File: src/rtl/mem_port_arbiter_if.sv
// Request/response bundle shared by the IF port, the MEM port, the backing
// memory and the per-stage stall lines of mem_port_arbiter.
// slave  : the arbiter's view (drives completions, memory request, stalls)
// master : the environment's view (requesters and backing memory)
interface mem_port_arbiter_if #(
  parameter int ADDR_W = 64,
  parameter int DATA_W = 64
);
  // instruction fetch port
  logic              if_req;
  logic [ADDR_W-1:0] if_addr;
  logic [31:0]       if_rdata;
  logic              if_ready;
  // data (LDUR/STUR) port
  logic              d_req;
  logic              d_we;
  logic [ADDR_W-1:0] d_addr;
  logic [DATA_W-1:0] d_wdata;
  logic [DATA_W-1:0] d_rdata;
  logic              d_ready;
  // backing memory
  logic              mem_req;
  logic              mem_we;
  logic [ADDR_W-1:0] mem_addr;
  logic [DATA_W-1:0] mem_wdata;
  logic              mem_ack;
  logic [DATA_W-1:0] mem_rdata;
  // hazard-unit stall lines
  logic              stall_if;
  logic              stall_mem;

  modport slave (
    input  if_req, if_addr, d_req, d_we, d_addr, d_wdata, mem_ack, mem_rdata,
    output if_rdata, if_ready, d_rdata, d_ready,
           mem_req, mem_we, mem_addr, mem_wdata, stall_if, stall_mem
  );

  modport master (
    output if_req, if_addr, d_req, d_we, d_addr, d_wdata, mem_ack, mem_rdata,
    input  if_rdata, if_ready, d_rdata, d_ready,
           mem_req, mem_we, mem_addr, mem_wdata, stall_if, stall_mem
  );
endinterface

File: src/rtl/mem_port_arbiter.sv
// mem_port_arbiter: shares one single-ported, variable-latency memory
// between instruction fetch and the MEM stage. Each access runs
// IDLE -> GNT_D|GNT_I -> DONE -> IDLE; data wins simultaneous requests
// unless fetch has already waited MAX_WAIT data grants.
// Optional build macro ARB_PERF_CNT_EN adds grant / wait-cycle counters.
module mem_port_arbiter #(
  parameter int ADDR_W   = 64,
  parameter int DATA_W   = 64,
  parameter int MAX_WAIT = 4
) (
  input  logic                CLK,
  input  logic                resetl,
  mem_port_arbiter_if.slave   bus
`ifdef ARB_PERF_CNT_EN
  ,
  output logic [31:0]         perf_if_grants,
  output logic [31:0]         perf_d_grants,
  output logic [31:0]         perf_wait_cycles
`endif
);

  typedef enum logic [1:0] {
    IDLE  = 2'd0,
    GNT_D = 2'd1,
    GNT_I = 2'd2,
    DONE  = 2'd3
  } state_t;

  localparam logic [7:0] MAX_W8 = 8'(MAX_WAIT);

  state_t            state;
  state_t            state_n;
  logic              grant_d;
  logic              grant_i;
  logic [7:0]        starve_cnt;
  logic              fetch_hi;
  logic              mem_we_q;
  logic [ADDR_W-1:0] mem_addr_q;
  logic [DATA_W-1:0] mem_wdata_q;
  logic              if_ready_q;
  logic              d_ready_q;
  logic [31:0]       if_rdata_q;
  logic [DATA_W-1:0] d_rdata_q;
  logic              unused_addr_bits;

  // byte-lane bits below the word select never affect a fetch
  assign unused_addr_bits = ^bus.if_addr[1:0];

  // state register
  always_ff @(posedge CLK) begin
    if (resetl) state <= IDLE;
    else        state <= state_n;
  end

  // next-state and grant decode; requests are only sampled in IDLE
  always_comb begin
    state_n = state;
    grant_d = 1'b0;
    grant_i = 1'b0;
    case (state)
      IDLE: begin
        if (bus.d_req && !(bus.if_req && (starve_cnt == MAX_W8))) begin
          state_n = GNT_D;
          grant_d = 1'b1;
        end else if (bus.if_req) begin
          state_n = GNT_I;
          grant_i = 1'b1;
        end
      end
      GNT_D, GNT_I: begin
        if (bus.mem_ack) state_n = DONE;
      end
      DONE:    state_n = IDLE;
      default: state_n = IDLE;
    endcase
  end

  // request registers latched at grant, completion pulse and read data on ack,
  // and the fetch starvation counter
  always_ff @(posedge CLK) begin
    if (resetl) begin
      mem_we_q    <= 1'b0;
      mem_addr_q  <= '0;
      mem_wdata_q <= '0;
      fetch_hi    <= 1'b0;
      if_ready_q  <= 1'b0;
      d_ready_q   <= 1'b0;
      if_rdata_q  <= '0;
      d_rdata_q   <= '0;
      starve_cnt  <= '0;
    end else begin
      if_ready_q <= 1'b0;
      d_ready_q  <= 1'b0;

      if (grant_d) begin
        mem_we_q    <= bus.d_we;
        mem_addr_q  <= bus.d_addr;
        mem_wdata_q <= bus.d_wdata;
      end else if (grant_i) begin
        mem_we_q    <= 1'b0;
        mem_addr_q  <= {bus.if_addr[ADDR_W-1:3], 3'b000};
        mem_wdata_q <= '0;
        fetch_hi    <= bus.if_addr[2];
      end

      if (state == GNT_I && bus.mem_ack) begin
        if_ready_q <= 1'b1;
        if_rdata_q <= fetch_hi ? bus.mem_rdata[63:32] : bus.mem_rdata[31:0];
      end
      if (state == GNT_D && bus.mem_ack) begin
        d_ready_q <= 1'b1;
        d_rdata_q <= bus.mem_rdata;
      end

      // a data grant with fetch waiting is only possible below MAX_WAIT,
      // so the increment saturates without an explicit limit check
      if (grant_d && bus.if_req)
        starve_cnt <= starve_cnt + 8'd1;
      else if (state == IDLE)
        starve_cnt <= '0;
    end
  end

  assign bus.mem_req   = (state == GNT_D) || (state == GNT_I);
  assign bus.mem_we    = mem_we_q;
  assign bus.mem_addr  = mem_addr_q;
  assign bus.mem_wdata = mem_wdata_q;
  assign bus.if_ready  = if_ready_q;
  assign bus.if_rdata  = if_rdata_q;
  assign bus.d_ready   = d_ready_q;
  assign bus.d_rdata   = d_rdata_q;
  assign bus.stall_if  = bus.if_req & ~if_ready_q;
  assign bus.stall_mem = bus.d_req & ~d_ready_q;

`ifdef ARB_PERF_CNT_EN
  // grant and wait-cycle counters, free-running with natural 32-bit wrap
  always_ff @(posedge CLK) begin
    if (resetl) begin
      perf_if_grants   <= '0;
      perf_d_grants    <= '0;
      perf_wait_cycles <= '0;
    end else begin
      if (grant_i) perf_if_grants <= perf_if_grants + 32'd1;
      if (grant_d) perf_d_grants  <= perf_d_grants + 32'd1;
      if (bus.stall_if || bus.stall_mem)
        perf_wait_cycles <= perf_wait_cycles + 32'd1;
    end
  end
`endif

endmodule
File: src/flat_wrapper.sv
// flat-port wrapper written by rule: the top's interface ports become plain ports
module mem_port_arbiter_flat 
#(
  parameter int ADDR_W   = 64,
  parameter int DATA_W   = 64,
  parameter int MAX_WAIT = 4
)
  (CLK, resetl, bus_if_req, bus_if_addr, bus_d_req, bus_d_we, bus_d_addr, bus_d_wdata, bus_mem_ack, bus_mem_rdata, bus_if_rdata, bus_if_ready, bus_d_rdata, bus_d_ready, bus_mem_req, bus_mem_we, bus_mem_addr, bus_mem_wdata, bus_stall_if, bus_stall_mem);
  mem_port_arbiter_if #(.ADDR_W(ADDR_W), .DATA_W(DATA_W)) bus_i ();
  input  logic CLK;
  input  logic resetl;
  input wire logic [$bits(bus_i.if_req)-1:0] bus_if_req;
  input wire logic [$bits(bus_i.if_addr)-1:0] bus_if_addr;
  input wire logic [$bits(bus_i.d_req)-1:0] bus_d_req;
  input wire logic [$bits(bus_i.d_we)-1:0] bus_d_we;
  input wire logic [$bits(bus_i.d_addr)-1:0] bus_d_addr;
  input wire logic [$bits(bus_i.d_wdata)-1:0] bus_d_wdata;
  input wire logic [$bits(bus_i.mem_ack)-1:0] bus_mem_ack;
  input wire logic [$bits(bus_i.mem_rdata)-1:0] bus_mem_rdata;
  output wire logic [$bits(bus_i.if_rdata)-1:0] bus_if_rdata;
  output wire logic [$bits(bus_i.if_ready)-1:0] bus_if_ready;
  output wire logic [$bits(bus_i.d_rdata)-1:0] bus_d_rdata;
  output wire logic [$bits(bus_i.d_ready)-1:0] bus_d_ready;
  output wire logic [$bits(bus_i.mem_req)-1:0] bus_mem_req;
  output wire logic [$bits(bus_i.mem_we)-1:0] bus_mem_we;
  output wire logic [$bits(bus_i.mem_addr)-1:0] bus_mem_addr;
  output wire logic [$bits(bus_i.mem_wdata)-1:0] bus_mem_wdata;
  output wire logic [$bits(bus_i.stall_if)-1:0] bus_stall_if;
  output wire logic [$bits(bus_i.stall_mem)-1:0] bus_stall_mem;
  assign bus_i.if_req = bus_if_req;
  assign bus_i.if_addr = bus_if_addr;
  assign bus_i.d_req = bus_d_req;
  assign bus_i.d_we = bus_d_we;
  assign bus_i.d_addr = bus_d_addr;
  assign bus_i.d_wdata = bus_d_wdata;
  assign bus_i.mem_ack = bus_mem_ack;
  assign bus_i.mem_rdata = bus_mem_rdata;
  assign bus_if_rdata = bus_i.if_rdata;
  assign bus_if_ready = bus_i.if_ready;
  assign bus_d_rdata = bus_i.d_rdata;
  assign bus_d_ready = bus_i.d_ready;
  assign bus_mem_req = bus_i.mem_req;
  assign bus_mem_we = bus_i.mem_we;
  assign bus_mem_addr = bus_i.mem_addr;
  assign bus_mem_wdata = bus_i.mem_wdata;
  assign bus_stall_if = bus_i.stall_if;
  assign bus_stall_mem = bus_i.stall_mem;
  mem_port_arbiter #(.ADDR_W(ADDR_W), .DATA_W(DATA_W), .MAX_WAIT(MAX_WAIT)) u_core (.CLK(CLK), .resetl(resetl), .bus(bus_i));
endmodule
File: config.mk
export PLATFORM = asap7
export DESIGN_NAME = mem_port_arbiter_flat
export DESIGN_NICKNAME = d
export VERILOG_FILES = /design/src/rtl/mem_port_arbiter_if.sv /design/src/rtl/mem_port_arbiter.sv /design/src/flat_wrapper.sv
export SDC_FILE = /design/constraint.sdc
export NUM_CORES = 1
export LEC_CHECK = 0
export BUFFER_PORTS_ARGS = -buffer_cell BUFx2_ASAP7_75t_R
export CAP_MARGIN = 10
export CORE_UTILIZATION = 34
export CORNER = BC
export CTS_CLUSTER_SIZE = 30
export DETAILED_ROUTE_END_ITERATION = 8
export GPL_ROUTABILITY_DRIVEN = 0
export RECOVER_POWER = 100
export SYNTH_ARGS = -nofsm -noshare
export SYNTH_HDL_FRONTEND = slang
export SYNTH_SLANG_ARGS = --single-unit
File: constraint.sdc
# times in ps, capacitances in fF
create_clock -name CLK -period 200 [get_ports CLK]
set_input_delay 20 -clock CLK [delete_from_list [all_inputs] [get_ports CLK]]
set_output_delay 20 -clock CLK [all_outputs]
set_load 5 [all_outputs]
-- Word level (Yosys, flattened, before mapping)
Index checks and enable logic that the tools add are counted.
- register bits: 238
- bits in latches: 0
- bits in writable memories: 0
- ROM bits: 0
- output and inout bits: 230
- word-level logic and storage cells: 55
- memories kept: 0
- add/sub/neg operators: 1
- multipliers: 0
- divide/modulo/power cells: 0
- order comparisons: 0
- eq/ne operators: 6
- shifts and indexed selects: 0
- mux-type cells: 20
- bitwise gates (word level): 5
- reduce and logical (&&, ||, !) cells: 13
- operator list (kind ; count):
    64-bit two-way mux ; 4
    32-bit two-way mux ; 1
    8-bit two-way mux ; 2
    1-bit two-way mux ; 9
    8-bit by 1-bit adder with 8-bit output (second input constant) ; 1
    8-bit by 3-bit equality test with 1-bit output (second input constant) ; 1
    2-bit two-way mux ; 3
    2-bit one-hot mux with 3 select lines ; 1
    1-bit logical AND ; 5
    2-bit equality test (second input constant) ; 2
    2-bit AND reduction ; 2
    2-bit nonzero test ; 2
    3-bit by 2-bit != test with 1-bit output (second input constant) ; 1
    1-bit inverter ; 3
    1-bit AND ; 2
    2-bit by 1-bit equality test with 1-bit output (second input constant) ; 1
    2-bit zero test ; 1
    2-bit != test (second input constant) ; 1
    2-bit OR reduction ; 1
    1-bit zero test ; 1
    1-bit logical OR ; 1

-- Logic depth before layout (Yosys ltp)
Gate-level depths: netlist (run 1).
- word-level depth: 8
- mapped depth: 8
- gate-level depth less buffers: 5

-- Worst setup path after synthesis (run 1)
Ideal clock, no wire load.
- path type: register to register
- start: reg u_core.starve_cnt[0]
- end: reg u_core.mem_addr_q[38], in the netlist u_core.bus.mem_addr[38]
- arrival time: 183.9 ps
- required time: 184.9 ps
- setup slack: 1.0 ps
- cell stages (with the launch flop): 9
- period minus slack after synthesis: 199.0 ps
- path through: DFFHQNx1 -> BUFx4f -> AND4x1 -> AND4x2 -> BUFx4f -> BUFx6f -> AND2x2 -> AO21x1 -> AO22x2
- longest elaborated chain between the ends: 7
- elaborated cells between the ends (all ways): 10
- classes of those cells: eq/ne (1); mux (5); reduce/logical (4)
- ends and longest elaborated chain (element ; line ; text):
    start, declared ; mem_port_arbiter.sv:35 ; logic [7:0] starve_cnt;
    start signal, assigned ; mem_port_arbiter.sv:118 ; starve_cnt <= starve_cnt + 8'd1;
    8-bit by 3-bit equality test with 1-bit output (*) ; mem_port_arbiter.sv:62 ; if (bus.d_req && !(bus.if_req && (starve_cnt == MAX_W8))) begin
    1-bit logical AND (*) ; mem_port_arbiter.sv:62 ;
    1-bit zero test (*) ; mem_port_arbiter.sv:62 ;
    1-bit logical AND (*) ; mem_port_arbiter.sv:62 ;
    1-bit two-way mux ; mem_port_arbiter.sv:62 ;
    1-bit two-way mux ; mem_port_arbiter.sv:60 ; case (state)
    64-bit two-way mux or 2-bit nonzero test (tied branches) ; - ;
    end signal, assigned ; mem_port_arbiter.sv:97 ; mem_addr_q <= bus.d_addr;
    end signal, assigned ; mem_port_arbiter.sv:101 ; mem_addr_q <= {bus.if_addr[ADDR_W-1:3], 3'b000};
    end, declared ; mem_port_arbiter.sv:38 ; logic [ADDR_W-1:0] mem_addr_q;
Mark *: on every way between the ends. The rest lies on a longest branch, timed or not.
A chain may end at the register's enable or synchronous reset.

-- Worst setup path in the final report (run 1)
- start: reg u_core.state[0]
- end: reg u_core.d_rdata_q[15], in the netlist u_core.bus.d_rdata[15]
- longest elaborated chain between the ends: 2
- ends and longest elaborated chain (element ; line ; text):
    start, declared ; mem_port_arbiter.sv:31 ; state_t state;
    start signal, assigned ; mem_port_arbiter.sv:52 ; else state <= state_n;
    2-bit by 1-bit equality test with 1-bit output ; mem_port_arbiter.sv:110 ; if (state == GNT_D && bus.mem_ack) begin
    1-bit logical AND ; mem_port_arbiter.sv:110 ;
    end signal, assigned ; mem_port_arbiter.sv:112 ; d_rdata_q <= bus.mem_rdata;
    end, declared ; mem_port_arbiter.sv:43 ; logic [DATA_W-1:0] d_rdata_q;
Every way passes these cells.

==> impl_metrics.tcl, run 1 <==
set metrics [dict create \
    sw_frac_of_total 0.3059 \
    tns_ps -2.409 \
    max_freq_ghz 4.969 \
    overflow 0 \
    dr.pass1.iters 4 \
    internal_power_uw 3683 \
    ant_nets 0 \
    die_area_um2 561.3 \
    grt_pass1_wl_um 7575 \
    violations "setup timing" \
    ff2ff_path_depth 6 \
    htree_levels 1 \
    area.growth.synth_to_final_pct 54.94 \
    power_density_nw_per_um2 21400 \
    r2r_setup_slack_ps -1 \
    min_to "u_core.bus.mem_wdata[62]" \
    r2r-end "u_core.bus.d_rdata[15]" \
    startpoint_type "register" \
    cts_root_buffer "BUFx8" \
    cp.arrival_ps 254 \
    die_width_um 23.69 \
    maxSlewViolCount 0 \
    p_leak_uw 0.1582 \
    coreArea_um2 467.7 \
    place_hpwl_um 3430 \
    seq_area_frac_synth 0.4338 \
    timing.final.crit_share 1.006 \
    syn_avg_cell_area_um2 0.1251 \
    crit_required_ps 253 \
    ys_warn_count 1 \
    vias 16060 \
    drc 0 \
    worst_slew_margin_rel 0.4985 \
    synthTopCellsByArea "DFFHQNx1, INVx1, OA211x2" \
    min_from "bus_d_wdata[62]" \
    ios 492 \
    drt-initial-drc-count 286 \
    track_usage 0.1036 \
    combPwrFrac 0.316 \
    vdd_drop_max_v 0.01482 \
    fill_cells 2229 \
    status "complete, but fails checks" \
    min_path_type "input pin to register" \
    ys_types 30 \
    final_layout_size_suffix_gt1_frac 0.6349 \
    drv_cap 0 \
    worstSetupEndpointType "register" \
    p_sw_uw 1623 \
    initial_utilization 0.3421 \
    cts_tree "done" \
    setup_viol 3 \
    fin_skew_ps 5.007 \
    rsz0062_at_grt "true" \
    num_rows 80 \
    grt_pass1_vias 14550 \
    hold_viol 0 \
    synth_top_area_frac 0.4338 \
    setup_slack_ps -1.238 \
    cts_sinks 238 \
    clk_latency_ps 63 \
    clockBufferDepth 3 \
    fin_nets 2582 \
    yosys.area.top_type "DFFHQNx1" \
    worst_hold_slack_ps 2.362 \
    crit_fanout 32 \
    numPortBuffers 489 \
    synthesis.nets 1541 \
    postRouteWirelength_um 5196 \
    hold-path-cell-count 5 \
    worstSetupPathType "register to register" \
    yosys_register_bits 238 \
    clk_pin_slew_ps 22 \
    wl_per_cell_um 2.088 \
    die_y_um 23.69 \
    clockPowerShare 0.277 \
    reg2reg_from "u_core.state[0]" \
    seqCellArea_um2 69.42 \
    cts_buffers 15 \
    seqPwrFrac 0.407 \
    grt_start_max_net_pins 143 \
    diodes 0 \
    multi_input_area_um2 70.86 \
    mappedNetlistArea_um2 160.0 \
    synthCells 1279 \
    min_period_ps 201.2 \
    tightest_slew_ps 160.5 \
    utilization 0.5300 \
    via_per_inst 6.454 \
]
-- how the worst max path moves through the flow --
stage,slack (ps),end,cells after the start,start
floorplan,1,u_core.bus.mem_addr[38],8,u_core.starve_cnt[0]
global placement,3,u_core.starve_cnt[5],6,u_core.starve_cnt[0]
detailed placement,4,u_core.starve_cnt[4],6,u_core.starve_cnt[0]
CTS,0.9,bus_mem_req,3,u_core.state[0]
global route,-3,u_core.bus.mem_addr[60],6,u_core.state[1]
finish,-1,u_core.bus.d_rdata[15],6,u_core.state[0]
-- synth_stat cells, drive strengths merged --
cell type	n
NAND3	1
NAND2	99
AO221	2
AO32	69
AOI211	32
DFFHQN	238
XOR2	1
OR2	63
OA21	63
AND3	9
OAI21	5
AND2	70
AO21	66
INV	269
AOI21	5
OR5	1
BUF	106
OR4	2
OR3	8
AND4	4
NOR2	6
NOR3	1
AO22	60
OA211	99
-- cells in the final DEF, fill, tap and decap left out, types with 2 or more instances in the layout --
master / count
AND2x2: 70
AND3x1: 7
AND4x1: 3
AO21x1: 66
AO221x1: 2
AO22x1: 40
AO22x2: 20
AO32x1: 69
AOI211x1: 32
AOI21x1: 5
BUFx10: 2
BUFx16f: 12
BUFx2: 1071
BUFx24: 3
BUFx3: 37
BUFx6f: 23
BUFx8: 3
DFFHQNx1: 237
INVx1: 268
NAND2x1: 99
NOR2x1: 6
OA211x2: 99
OA21x2: 63
OAI21x1: 5
OR2x2: 63
OR3x1: 7
OR4x1: 2
-- final cells by class --
class,count,share of cell area
Multi-Input combinational cell,666,0.2858
Timing Repair Buffer,1130,0.3440
Clock buffer,22,0.02264
Sequential cell,238,0.2800
Clock inverter,3,0.001176
Tap cell,160,0.01882
Inverter,269,0.04752
-- registers in the layout (all words and copies together) (netlist names) --
register              flops
u_core.fetch_hi           1
u_core.bus.if_ready       1
u_core.starve_cnt         8
u_core.bus.mem_wdata     64
u_core.bus.d_ready        1
u_core.state              2
u_core.bus.mem_we         1
u_core.bus.mem_addr      64
u_core.bus.if_rdata      32
u_core.bus.d_rdata       64
-- logic make-up after synthesis --
kind of cell	synth area share
AND/OR/NAND/NOR	0.1470
AO/OA/AOI/OAI	0.2939
buffers and inverters	0.1243
flip-flops	0.4338
XOR/XNOR	0.001002
-- worst max-delay path: stages, from the launching register on --
cell and delay, ps:
DFFHQNx1 44, BUFx3 21, OR3x4 40, BUFx6f 24, NAND2x1 13, OA211x2 21
BUFx2 14
-- stage by stage --
stage / cell area [um2] / setup WS [ps] / instances / power, uW
after floorplan: 160.0 / 1.022 / 1279 / 3150
after global placement: 198.9 / 3.241 / 1878 / 3582
after detailed placement: 198.9 / 3.521 / 1878 / 3586
after CTS: 232.7 / 0.9152 / 2285 / 5210
after global routing: 247.9 / -3.061 / 2488 / 5438
final: 247.9 / -1.238 / 2488 / 5306
-- power by group through the flow --
stage / Combinational (uW) / Clock [uW] / Sequential, uW
6_report: 1680 / 1470 / 2160
5_1_grt: 1740 / 1530 / 2170
4_1_cts: 1570 / 1480 / 2160
3_5_place_dp: 1370 / 0 / 2220
3_3_place_gp: 1360 / 0 / 2220
2_1_floorplan: 944 / 0 / 2210
-- per-layer routing --
layer	up-vias	global-route usage	wire [um]
M1	6317	-	-
M2	8233	0.2342	1881
M3	1215	0.1956	2324
M4	288	0.04323	689
M5	2	0.03696	301
M6	2	0	0
M7	-	0	0
-- what timing repair did --
action | 4_1_cts | 5_1_grt
cloned | 0 | 1
endpoints found under the setup margin | 1 | 59
setup buffers | 0 | 7
endpoints found under the hold margin | 227 | 77
pin swaps | 0 | 5
resized for setup | 1 | 7
hold buffers | 382 | 195
Note: power is estimated with default switching activity, not from simulation.
==> inputs of run 2 (changes only) <==
--- a/config.mk
+++ b/config.mk
@@ -6,12 +6,12 @@
 export NUM_CORES = 1
 export LEC_CHECK = 0
 export BUFFER_PORTS_ARGS = -buffer_cell BUFx2_ASAP7_75t_R
-export CAP_MARGIN = 10
 export CORE_UTILIZATION = 34
 export CORNER = BC
 export CTS_CLUSTER_SIZE = 30
 export DETAILED_ROUTE_END_ITERATION = 8
 export GPL_ROUTABILITY_DRIVEN = 0
+export PLACE_DENSITY_LB_ADDON = 0.12
 export RECOVER_POWER = 100
 export SYNTH_ARGS = -nofsm -noshare
 export SYNTH_HDL_FRONTEND = slang
==> run 2 against run 1 <==
  * The flow still finishes with violations (setup timing)
  * Critical endpoint is now u_core.bus.mem_addr[25]
  * Largest cell class unchanged
  * Count of clock-buffer cells in the layout up 1
  * Sequential cell count unchanged
  * Register-to-register slack about the same
  * Sequential power about the same
  * Die area unchanged
  * Design area about the same
  * Core utilization about the same
  * Non-clock buffer count unchanged
  * Clock skew up 0.55 ps
  * Worst setup slack better by 1.2 ps
  * Sequential share of layout area about the same
  * Largest power group unchanged
  * Combinational power about the same
==> impl_metrics.tcl, run 2 (synthesis gave the netlist of run 1 again) <==
set metrics [dict create \
    postRouteWirelength_um 5228 \
    grt_start_max_net_pins 85 \
    diodes 0 \
    crit_fanout 60 \
    initial_utilization 0.3421 \
    final_layout_size_suffix_gt1_frac 0.6352 \
    clk_pin_slew_ps 17 \
    cts_tree "done" \
    timing.final.crit_share 1.000 \
    vias 15920 \
    drv_cap 0 \
    htree_levels 1 \
    numPortBuffers 489 \
    clockBufferDepth 3 \
    tns_ps -0.03314 \
    grt_pass1_wl_um 7533 \
    placed_cells 1868 \
    layout.cells.most_common "BUFx2" \
    crit_required_ps 256 \
    r2r-end "u_core.bus.mem_addr[25]" \
    min_to "u_core.bus.mem_wdata[14]" \
    status "complete, but fails checks" \
    p_leak_uw 0.1589 \
    min_period_ps 200.0 \
    violations "setup timing" \
    wl_per_cell_um 2.100 \
    worstPathCellList "BUFx6f -> AND2x4 -> AOI21x1 -> BUFx6f -> BUFx24 -> AO22x2 -> BUFx2" \
    die_y_um 23.69 \
    cp.arrival_ps 256 \
    crit_path_max_incr_delay_ps 45 \
    via_per_inst 6.394 \
    fin_skew_ps 5.554 \
    power_density_nw_per_um2 21290 \
    dr_wl_m4_um 616 \
    worstSetupEndpointType "register" \
    dr.pass1.iters 4 \
    vdd_drop_max_v 0.01312 \
    area.growth.synth_to_final_pct 55.08 \
    layout_common_cells "BUFx2, INVx1, DFFHQNx1" \
    reg2reg_from "u_core.state[0]" \
    r2r_setup_slack_ps -0.03 \
    cts_root_buffer "BUFx8" \
    tightest_slew_ps 149.9 \
    min_from "bus_d_wdata[14]" \
    wl_m2_um 1879 \
    finalNonFillerCells 2490 \
    setup_slack_ps -0.03314 \
    min_path_type "input pin to register" \
    coreArea_um2 467.7 \
    startpoint_type "register" \
    utilization 0.5305 \
    max_freq_ghz 4.999 \
    ant_nets 0 \
    drt-initial-drc-count 268 \
    cpMaxStageDelayCell "DFFHQNx2" \
    track_usage 0.1037 \
    hold_viol 0 \
    hold-path-cell-count 5 \
    cts_buffers 15 \
    multi_input_area_um2 70.99 \
    worstSetupPathType "register to register" \
    seqCellArea_um2 69.43 \
    worst_slew_margin_rel 0.5315 \
    grt_pass1_vias 14440 \
    maxSlewViolCount 0 \
    place_hpwl_um 3472 \
    routed-wl-m3_um 2417 \
    die_area_um2 561.3 \
    ios 492 \
    crit_path_frequent_cell "BUFx6f" \
    fin_nets 2583 \
    drc 0 \
    setup_viol 1 \
    clk_latency_ps 64 \
    num_rows 80 \
    pre_cts_ws_ps 2.317 \
    die_width_um 23.69 \
    cts_sinks 238 \
    power_uw 5281 \
    ff2ff_path_depth 7 \
    overflow 0 \
    fill_cells 2487 \
]
==> run 2: changes by cell type in the layout (fill, tap and decap cells not counted), moves of 2 or more <==
cell and delta:
BUFx10 -2, BUFx2 +13, BUFx6f -7, BUFx3 -12, BUFx12f +3, BUFx4f +4
==> run 2: through the flow <==
step | hold slack [ps] | area, um2
2_1_floorplan | 25.20 | 160.0
3_5_place_dp | 37.00 | 197.9
6_report | 2.397 | 248.1
3_3_place_gp | 36.72 | 197.9
5_1_grt | 0.06157 | 248.1
4_1_cts | -19.78 | 231.5
==> run 2: timing repair <==
item                       CTS  global route
pin swaps                    0            23
resized for setup            1            23
setup endpoints to repair    1           102
hold buffers               382           204
cloned                       0             3
hold endpoints to repair   230            87
setup buffers                1             6
==> run 2: final cells by class <==
type                            instances  area share
Tap cell                              160     0.01880
Multi-Input combinational cell        667      0.2861
Clock inverter                          3    0.001175
Timing Repair Buffer                 1130      0.3445
Inverter                              269     0.04754
Sequential cell                       238      0.2798
Clock buffer                           23     0.02198
==> run 2: power breakdown <==
part	switching (uW)	total [uW]	internal, uW
sequential	78.5	2160	2080
combinational	865	1680	819
clock	684	1440	755
total	1630	5280	3650
==> run 2: critical path: cells and delay by family (launching register included) <==
kind                   cells  cell delay (ps)
AO/OA/AOI/OAI              2               42
buffers and inverters      4               65
flip-flops                 1               45
AND/OR/NAND/NOR            1               15
==> run 2: worst max path at each step <==
stage,startpoint,endpoint,slack [ps],depth (start not counted)
2_1_floorplan,u_core.starve_cnt[0],u_core.bus.mem_addr[38],1,8
3_3_place_gp,u_core.starve_cnt[2],u_core.starve_cnt[4],2,6
3_5_place_dp,u_core.starve_cnt[2],u_core.starve_cnt[4],2,6
4_1_cts,u_core.state[1],bus_mem_req,0.2,3
5_1_grt,u_core.state[1],u_core.bus.mem_addr[22],-0.5,7
6_report,u_core.state[0],u_core.bus.mem_addr[25],-0.03,7
==> run 2: per-layer routing <==
metal  GRT usage  share of wire
M2        0.2216           0.36
M3        0.2010           0.46
M4       0.04923           0.12
M5       0.03782          0.060
M6             0              0
M7             0              0
==> inputs of run 3 (changes only) <==
--- a/config.mk
+++ b/config.mk
@@ -8,6 +8,7 @@
 export BUFFER_PORTS_ARGS = -buffer_cell BUFx2_ASAP7_75t_R
 export CORE_UTILIZATION = 34
 export CORNER = BC
+export CTS_BUF_LIST = BUFx8_ASAP7_75t_R
 export CTS_CLUSTER_SIZE = 30
 export DETAILED_ROUTE_END_ITERATION = 8
 export GPL_ROUTABILITY_DRIVEN = 0
==> constraint.sdc (replaced) <==
# times in ps, capacitances in fF
create_clock -name CLK -period 160 [get_ports CLK]
set_input_delay 16 -clock CLK [delete_from_list [all_inputs] [get_ports CLK]]
set_output_delay 16 -clock CLK [all_outputs]
set_load 5 [all_outputs]
==> run 3 against run 2 <==
  * The run still ends with setup timing unresolved
  * Non-clock buffer count rose by 253
  * Largest power group unchanged
  * Fmax is 6.9% higher
  * Largest cell class unchanged
  * Sequential share of layout area decreased by 3.1 points
  * Die area stayed put
  * Clock skew down 1.0 ps
  * Critical path type unchanged
  * Global-route usage is 0.66 points higher
==> impl_metrics.tcl, run 3 (synthesis gave the netlist of run 1 again) <==
set metrics [dict create \
    die_y_um 23.69 \
    via_per_inst 6.382 \
    numPortBuffers 489 \
    internal_power_uw 4943 \
    ios 492 \
    placed_cell_area_um2 203.6 \
    worstPathCellList "AND4x1 -> AND4x2 -> BUFx6f -> BUFx12f -> AND2x4 -> AO21x1 -> AO22x2" \
    layout.cells.most_common "BUFx2" \
    setup_slack_ps -27.20 \
    clockBufferDepth 3 \
    num_rows 80 \
    initial_utilization 0.3421 \
    die_width_um 23.69 \
    min_path_type "input pin to register" \
    vias 17670 \
    crit_start "u_core.starve_cnt[0]" \
    clk_pin_slew_ps 11 \
    setup_viol 238 \
    cts_tree "done" \
    cpMaxStageDelayCell "DFFHQNx1" \
    crit_path_max_incr_delay_ps 40 \
    area.growth.synth_to_final_pct 74.68 \
    cts_buffers 30 \
    grt_pass1_wl_um 7992 \
    min_from "bus_d_addr[47]" \
    worst_hold_slack_ps 2.973 \
    worst_slew_margin_rel 0.2726 \
    vdd_drop_max_v 0.01357 \
    power_uw 7117 \
    timing.final.crit_share 1.170 \
    track_usage 0.1103 \
    clk_latency_ps 66 \
    sw_frac_of_total 0.3054 \
    power_density_nw_per_um2 25460 \
    status "complete, but fails checks" \
    cts_sinks 238 \
    crit_buf_inv 2 \
    crit_fanout 8 \
    fin_skew_ps 4.533 \
    layout_common_cells "BUFx2, INVx1, DFFHQNx1" \
    fin_area_um2 279.5 \
    drv_cap 0 \
    p_sw_uw 2173 \
    grt_pass1_vias 15300 \
    p_leak_uw 0.1895 \
    min_period_ps 187.2 \
    seqPwrFrac 0.381 \
    die_area_um2 561.3 \
    htree_levels 1 \
    drc 0 \
    startpoint_type "register" \
    overflow 0 \
    fill_cells 2276 \
    rsz0062_at_grt "true" \
    clockPowerShare 0.274 \
    drt-initial-drc-count 258 \
    cp_top_family "simple AND/OR/NAND/NOR gates" \
    ant_nets 0 \
    crit_required_ps 217 \
    postRouteWirelength_um 6026 \
    violations "setup timing" \
    grt_start_max_net_pins 143 \
    hold_viol 0 \
    maxSlewViolCount 0 \
    worstSetupPathType "register to register" \
    coreArea_um2 467.7 \
    max_freq_ghz 5.342 \
    tightest_slew_ps 232.8 \
    reg2reg_from "u_core.starve_cnt[0]" \
    dr.pass1.iters 4 \
    final_layout_size_suffix_gt1_frac 0.6933 \
    wl_per_cell_um 2.177 \
    worstSetupEndpointType "register" \
    cp.arrival_ps 244 \
    diodes 0 \
    combPwrFrac 0.345 \
    place_hpwl_um 3600 \
    cts_root_buffer "BUFx8" \
    fin_nets 2854 \
]
run 3: changes by cell type in the layout (fill, tap and decap cells not counted), sizes merged:
cell / previous run / this run
BUF: 1153 / 1421
OR3: 9 / 10
AND3: 9 / 11
INV: 272 / 279
run 3: area by class of cell:
cell class	count	area [um2]	share of cell area
Clock buffer	38	6.648	0.02379
Clock inverter	10	0.5395	0.001930
Inverter	269	11.87	0.04247
Multi-Input combinational cell	670	76.50	0.2737
Sequential cell	238	69.43	0.2484
Tap cell	160	4.666	0.01669
Timing Repair Buffer	1383	109.8	0.3929
run 3: final timing paths:
path                             endpoint  slack, ps  cells after the start
setup / recovery  u_core.bus.mem_addr[44]        -27                      7
hold / removal    u_core.bus.mem_addr[47]          3                      5
setup reg to reg  u_core.bus.mem_addr[44]        -27                      7
hold reg to reg   u_core.bus.if_rdata[20]         41                      1
run 3: per-layer routing:
| metal | vias to the layer above | GRT usage | routed length, um |
|---|---|---|---|
| M1 | 6877 | - | - |
| M2 | 9146 | 0.2414 | 2076 |
| M3 | 1304 | 0.2169 | 2871 |
| M4 | 337 | 0.04606 | 739 |
| M5 | 2 | 0.03660 | 338 |
| M6 | 0 | 0 | 0 |
| M7 | - | 0 | 0 |
run 3: what timing repair did:
action | CTS | global route
gates resized for setup | 108 | 61
setup endpoints to repair | 251 | 281
setup buffers | 21 | 41
hold buffers | 401 | 331
pin swaps | 56 | 43
hold endpoints to repair | 228 | 182
cloned | 27 | 4
run 3: power by group through the flow:
stage | combinational, uW | clock [uW] | sequential (uW)
after floorplan | 1250 | 0 | 2770
final | 2460 | 1950 | 2710
after global placement | 1780 | 0 | 2780
after CTS | 2160 | 1970 | 2710
after detailed placement | 1780 | 0 | 2780
after global routing | 2540 | 2040 | 2720
run 3: metrics by stage:
step / cells / setup TNS, ps / utilization / worst slack (ps)
floorplan: 1279 / -3881 / - / -35.36
global placement: 1899 / -3665 / 0.4353 / -25.09
detailed placement: 1899 / -3836 / 0.4353 / -26.75
CTS: 2396 / -3269 / 0.5330 / -25.16
global route: 2768 / -5368 / 0.5975 / -31.61
finish: 2768 / -4227 / 0.5975 / -27.20
run 3: worst min-delay path: cells and delay by family:
kind / cells / cell delay [ps]
compound gates: 2 / 27
buf+inv: 2 / 22
simple gates: 1 / 15
